$ cat src/rtl/ctrl_pipe.sv
// Control pipeline: carries the ID-stage control bundle through EX, MEM and WB,
// resolves destination registers and inserts bubbles on load-use stalls or flushes.
module ctrl_pipe #(
  parameter int CNT_W = 16
) (
  input  logic             clk_i,
  input  logic             rst_i,
  input  logic [7:0]       ID_EX_i,
  input  logic [4:0]       ID_rs_i,
  input  logic [4:0]       ID_rt_i,
  input  logic [4:0]       ID_rd_i,
  input  logic             flush_i,
  output logic             stall_o,
  output logic             EX_ALUSrc_o,
  output logic [1:0]       EX_ALUOp_o,
  output logic             EX_RegDst_o,
  output logic [4:0]       EX_rs_o,
  output logic [4:0]       EX_rt_o,
  output logic             MEM_MemRead_o,
  output logic             MEM_MemWrite_o,
  output logic             MEM_RegWrite_o,
  output logic [4:0]       MEM_RegAddr_o,
  output logic             WB_RegWrite_o,
  output logic             WB_MemtoReg_o,
  output logic [4:0]       WB_RegAddr_o,
  output logic [CNT_W-1:0] stall_cnt_o
);

  logic [7:0]       ex_ctrl_reg;
  logic [4:0]       ex_rs_reg, ex_rt_reg, ex_rd_reg;
  logic             mem_regwrite_reg, mem_memtoreg_reg, mem_memread_reg, mem_memwrite_reg;
  logic [4:0]       mem_dst_reg;
  logic             wb_regwrite_reg, wb_memtoreg_reg;
  logic [4:0]       wb_dst_reg;
  logic [CNT_W-1:0] stall_cnt_reg, stall_cnt_next;

  logic             load_use;
  logic             bubble;
  logic [4:0]       mem_dst_next;

  always_comb begin
    // Conservative: any ID source field matching the load target stalls.
    load_use       = ex_ctrl_reg[5] & (ex_rt_reg != 5'd0) &
                     ((ex_rt_reg == ID_rs_i) | (ex_rt_reg == ID_rt_i));
    bubble         = load_use | flush_i;
    mem_dst_next   = ex_ctrl_reg[0] ? ex_rd_reg : ex_rt_reg;
    stall_cnt_next = stall_cnt_reg;
    if (load_use && (stall_cnt_reg != {CNT_W{1'b1}}))
      stall_cnt_next = stall_cnt_reg + CNT_W'(1);
  end

  always_ff @(posedge clk_i or negedge rst_i) begin
    if (!rst_i) begin
      ex_ctrl_reg <= 8'd0;
      ex_rs_reg   <= 5'd0;
      ex_rt_reg   <= 5'd0;
      ex_rd_reg   <= 5'd0;
    end else if (bubble) begin
      ex_ctrl_reg <= 8'd0;
      ex_rs_reg   <= 5'd0;
      ex_rt_reg   <= 5'd0;
      ex_rd_reg   <= 5'd0;
    end else begin
      ex_ctrl_reg <= ID_EX_i;
      ex_rs_reg   <= ID_rs_i;
      ex_rt_reg   <= ID_rt_i;
      ex_rd_reg   <= ID_rd_i;
    end
  end

  // MEM and WB never stall, so bubbles drain on their own.
  always_ff @(posedge clk_i or negedge rst_i) begin
    if (!rst_i) begin
      mem_regwrite_reg <= 1'b0;
      mem_memtoreg_reg <= 1'b0;
      mem_memread_reg  <= 1'b0;
      mem_memwrite_reg <= 1'b0;
      mem_dst_reg      <= 5'd0;
      wb_regwrite_reg  <= 1'b0;
      wb_memtoreg_reg  <= 1'b0;
      wb_dst_reg       <= 5'd0;
      stall_cnt_reg    <= '0;
    end else begin
      mem_regwrite_reg <= ex_ctrl_reg[7] & (mem_dst_next != 5'd0);
      mem_memtoreg_reg <= ex_ctrl_reg[6];
      mem_memread_reg  <= ex_ctrl_reg[5];
      mem_memwrite_reg <= ex_ctrl_reg[4];
      mem_dst_reg      <= mem_dst_next;
      wb_regwrite_reg  <= mem_regwrite_reg;
      wb_memtoreg_reg  <= mem_memtoreg_reg;
      wb_dst_reg       <= mem_dst_reg;
      stall_cnt_reg    <= stall_cnt_next;
    end
  end

  assign stall_o        = load_use;
  assign EX_ALUSrc_o    = ex_ctrl_reg[3];
  assign EX_ALUOp_o     = ex_ctrl_reg[2:1];
  assign EX_RegDst_o    = ex_ctrl_reg[0];
  assign EX_rs_o        = ex_rs_reg;
  assign EX_rt_o        = ex_rt_reg;
  assign MEM_MemRead_o  = mem_memread_reg;
  assign MEM_MemWrite_o = mem_memwrite_reg;
  assign MEM_RegWrite_o = mem_regwrite_reg;
  assign MEM_RegAddr_o  = mem_dst_reg;
  assign WB_RegWrite_o  = wb_regwrite_reg;
  assign WB_MemtoReg_o  = wb_memtoreg_reg;
  assign WB_RegAddr_o   = wb_dst_reg;
  assign stall_cnt_o    = stall_cnt_reg;

endmodule

$ cat config.mk
export PLATFORM = ihp-sg13g2
export DESIGN_NAME = ctrl_pipe
export DESIGN_NICKNAME = d
export VERILOG_FILES = /design/src/rtl/ctrl_pipe.sv
export SDC_FILE = /design/constraint.sdc
export NUM_CORES = 1
export LEC_CHECK = 0
export BUFFER_PORTS_ARGS = -buffer_cell sg13g2_buf_2
export CAP_MARGIN = 10
export CORE_MARGIN = 25
export CORE_UTILIZATION = 50
export CTS_CLUSTER_DIAMETER = 200
export CTS_CLUSTER_SIZE = 5
export DETAILED_ROUTE_END_ITERATION = 12
export PLACE_DENSITY_LB_ADDON = 0.1
export SLEW_MARGIN = 5
export SYNTH_ARGS = -nofsm -noshare
export SYNTH_HDL_FRONTEND = slang
export SYNTH_SLANG_ARGS = --single-unit
$ cat constraint.sdc
create_clock -name clk_i -period 2 [get_ports clk_i]
set_clock_uncertainty 0.15 [all_clocks]
set_input_delay 0.3 -clock clk_i [delete_from_list [all_inputs] [get_ports clk_i]]
set_output_delay 0.3 -clock clk_i [all_outputs]
set_load 0.05 [all_outputs]
* Word-level counts from Yosys, hierarchy flattened
Index checks and enable logic that the tools add are counted.
Widths: inputs -> output; s select.
** Storage, ports and cells
- Input port bits :: 26
- Bits in registers :: 55
- Logic and storage cells :: 30
- Output and inout port bits :: 46
** Cells by class
- Mux-type cells :: 5
- $add $sub $neg :: 1
- Reduce and logical (&&, ||, !) cells :: 3
- Bitwise gates (word level) :: 5
- Eq/ne operators :: 3
** Operators by type and width (number)
- $mux 5 :: 4
- $add 16x1->16 const B :: 1
- $ne 16x16->1 const B :: 1
- $eq 5x5->1 :: 2
- $reduce_bool 5->1 :: 2
- $mux 8 :: 1
- $and 1x1->1 :: 3
- $or 1x1->1 :: 2
- $logic_and 1x1->1 :: 1

* Longest topological paths before layout
- Depth in word-level cells :: 5
- Mapped depth :: 8
- Gate-level depth less buffers :: 5

* Worst setup path after synthesis
Ideal clock, no wire load.
- Path kind :: register to register
- Start :: reg ex_rt_reg[4], in the netlist EX_rt_o[4]
- End :: reg stall_cnt_reg[15], in the netlist stall_cnt_o[15]
- Period minus slack after synthesis :: 1.676 ns
- Data required time :: 1.730 ns
- Slack :: 0.324 ns
- Stages on the path, launching flop included :: 8
- Setup time :: 0.120 ns
- Data arrival time :: 1.406 ns
- Buffers on the path :: 2
- Path through :: dfrbpq_1 xor2_1 nor3_1 a22oi_1 buf_4 buf_8 nor2_1 a21o_1
** On the way
- Word-level cells in the longest chain between the ends :: 4
- Elaborated cells on any way between the ends :: 7
- Classes of those cells :: eq/ne (2); bitwise (3); reduce/logical (2)
** Ends and longest elaborated chain
- start: declaration :: RTL line 30 : logic [4:0] ex_rs_reg, ex_rt_reg, ex_rd_reg;
- start signal: assignment :: RTL line 66 : ex_rt_reg <= ID_rt_i;
- $eq 5x5->1 / $reduce_bool 5->1 (equally long branches) :: RTL line 44, 43
- $or 1x1->1 / $and 1x1->1 (equally long branches) :: RTL line 44, 43
- $and 1x1->1 * :: RTL line 43 : load_use = ex_ctrl_reg[5] & (ex_rt_reg != 5'd0) &
- named net stall_o :: RTL line 13 : output logic stall_o,
- $logic_and 1x1->1 * :: RTL line 48 : if (load_use && (stall_cnt_reg != {CNT_W{1'b1}}))
- end signal: assignment :: RTL line 92 : stall_cnt_reg <= stall_cnt_next;
- end: declaration :: RTL line 35 : logic [CNT_W-1:0] stall_cnt_reg, stall_cnt_next;
Mark *: on every way through the listed nets, which the timed path passes. The rest lies on a longest branch.
A chain may end at the register's enable or synchronous reset.

* Worst setup path after layout
- Start :: reg ex_rt_reg[4], in the netlist EX_rt_o[4]
- End :: out stall_o
** On the way
- Word-level cells in the longest chain between the ends :: 3
- Elaborated cells on any way between the ends :: 6
- Classes of those cells :: eq/ne (2); bitwise (3); reduce/logical (1)
** Ends and longest elaborated chain (RTL line)
- $eq 5x5->1 / $reduce_bool 5->1 (equally long branches) :: 44, 43
- $or 1x1->1 / $and 1x1->1 (equally long branches) :: 44, 43
- $and 1x1->1 * :: 43
- end: declaration :: 13
Every way passes the cells marked *; elsewhere a longest branch is shown, timed or not.

==> results_dict.tcl <==
set metrics [dict create \
    arrival_ns 1.20 \
    slew_violations 0 \
    cts-root-buf "buf_4" \
    outcome "finished clean" \
    cp_slowest_cell "dfrbpq_1" \
    seq_area_um2 2694 \
    synth-seq-cells 55 \
    dieArea_um2 20250 \
    slowest_delay_ns 0.24 \
    start_util_pct 51.22 \
    ys_types 30 \
    crit_path_end_kind "primary output" \
    drtIter0Drc 65 \
    path_clk_slew_ns 0.05 \
    layout_common_cells "buf_2 (73), dfrbpq_1 (55), inv_1 (32)" \
    tns_ns 0 \
    grt_max_degree 9 \
    ir_drop_uv 4056 \
    first_pass_iters 5 \
    rsz0062_at_grt "false" \
    worstSetupStartpointType "flip-flop" \
    cts_resized 0 \
    grt_pass1_vias 1657 \
    syn_to_final_growth_pct 17.72 \
    r2r_end "stall_cnt_o[8]" \
    min-delay-start "mem_memtoreg_reg" \
    pwr_density_cell_nw_per_um2 459.6 \
    required_ns 1.55 \
    yosysTopAreaCell "dfrbpq_1" \
    gr-total-overflow 0 \
    final_common_cell "buf_2" \
    synth_cells 197 \
    tap_cells 0 \
    syn_area_um2 4260 \
    grt_use_total_pct 5.187 \
    ys_seq_area_share_pct 63.25 \
    hpwl_mm 5.918 \
    yosysTopAreaCellShare_pct 63.25 \
    fmax_mhz 607.2 \
    die_h_um 142.3 \
    min_path_type "reg -> reg" \
    postCtsSetupBuffers 0 \
    cts_buffers 9 \
    slew_headroom_pct 89.34 \
    worstSetupPathType "reg -> out" \
    fin_nets 312 \
    setup-violations-final 0 \
    fin_hold_ws_ns 0.04681 \
    r2r_slack_ns 0.43 \
    gp_congestion 0.5311 \
    largest_register_ffs 16 \
    grt_pass1_wl_mm 11.11 \
    viasPerCell 5.084 \
    fillers 443 \
    die_w_um 142.3 \
    hold_depth 0 \
    hold_end "WB_MemtoReg_o" \
    wl_per_cell_um 25.40 \
    antenna_found_initial 0 \
    cts_sinks 55 \
    clock_latency_ns 0.23 \
    vias 1449 \
    portBuffers 71 \
    yosysWarnings 1 \
    core_area_um2 8317 \
    avgSynthCellArea_um2 21.63 \
    cp_max_fo 5 \
    clk_path_buf_depth 2 \
    synth_nets 223 \
    fanout_violations 0 \
    r2r_start "EX_rt_o[4]" \
    diodes 0 \
    ant_nets 0 \
    cts_tree "built" \
    r2r.worst_path.cells 7 \
    drive_above_1_share_pct 38.60 \
    ioPinCount 72 \
    drt_drc_violations_left 0 \
    tightest_slew_ns 0.2673 \
    cts_hold_buf 0 \
    timing.final.crit_share_pct 82.34 \
    crit_chain "xor2_1 -> nor3_1 -> a22oi_1 -> nor2_1 -> buf_2" \
    layout_min_cycle_time_ns 1.647 \
    fp-row-count 24 \
    cts_htree_levels 3 \
    multiInputGateArea_um2 1259 \
    leakagePower_nw 231.0 \
    hold_violations 0 \
    cap_violations 0 \
    wirelength_mm 7.238 \
    yosys-top-cells-area "dfrbpq_1 (63%), xor2_1 (6.5%), inv_1 (4.0%)" \
]
[where the power goes]
| group | internal, mW | switching [mW] |
|---|---|---|
| Clock | 0.167 | 0.212 |
| Combinational | 0.0965 | 0.212 |
| Sequential | 1.57 | 0.0424 |
[final cells by class]
class | instances | area share (%)
Sequential cell | 55 | 53.73
Multi-Input combinational cell | 103 | 25.11
Timing Repair Buffer | 86 | 15.09
Inverter | 31 | 3.365
Clock buffer | 9 | 2.605
Clock inverter | 1 | 0.1085
[kinds of logic after synthesis]
kind of cell	after synthesis	share of synthesized area (%)
AOI/OAI and AO/OA	7	1.745
muxes	7	3.024
DFF	55	63.25
buffers and inverters	39	7.198
xor gates and xnor gates	23	7.837
and+or+nand+nor	66	16.95
[per-layer routing]
metal / GRT usage [%] / vias to the layer above / routed length [um]
Metal5: 0 / - / 0
Metal4: 0 / 0 / 25
Metal3: 8.854 / 7 / 3434
Metal2: 12.26 / 600 / 3778
Metal1: - / 842 / -
[synth_stat cells]
cell / n
o21ai_1: 3
and4_2: 1
nor4_1: 2
or4_1: 1
buf_8: 4
nor3_2: 10
nand2b_1: 1
nor4_2: 2
nand2_1: 5
xnor2_1: 4
buf_1: 2
xor2_1: 19
mux2_2: 1
nor3_1: 4
nand2b_2: 1
inv_1: 31
a21o_2: 1
mux2_1: 6
dfrbpq_1: 55
nor2_1: 17
a21oi_1: 1
and2_1: 1
and4_1: 2
a21o_1: 1
or3_1: 1
nor2_2: 12
buf_4: 2
nand4_1: 4
a22oi_1: 1
nand3_1: 2
[critical path: cells and delay by family (launching register included)]
kind	cells	cell delay, ns
compound gates	1	0.15
buf+inv	1	0.18
xor+xnor	1	0.13
flops	1	0.24
simple gates	2	0.28
[stage by stage]
stage | util (%) | setup WS (ns) | total power, mW | cell area, um2 | instances
after floorplan | - | 0.3238 | 1.840 | 4260 | 197
after global placement | 58.66 | 0.3647 | 1.947 | 4879 | 275
after detailed placement | 58.66 | 0.3307 | 1.952 | 4879 | 275
after CTS | 60.30 | 0.3036 | 2.328 | 5015 | 285
after global routing | 60.30 | 0.2053 | 2.390 | 5015 | 285
final | 60.30 | 0.3532 | 2.305 | 5015 | 285
[worst max path at each step]
stage               startpoint              end  slack [ns]
floorplan           EX_rt_o[4]  stall_cnt_o[15]        0.32
detailed placement  ID_rt_i[4]   stall_cnt_o[9]        0.33
finish              EX_rt_o[4]          stall_o        0.35
CTS                 EX_rt_o[4]          stall_o        0.30
global placement    ID_rt_i[4]   stall_cnt_o[9]        0.36
global route        EX_rt_o[3]          stall_o        0.21
Power figures use the tool's default switching activity.
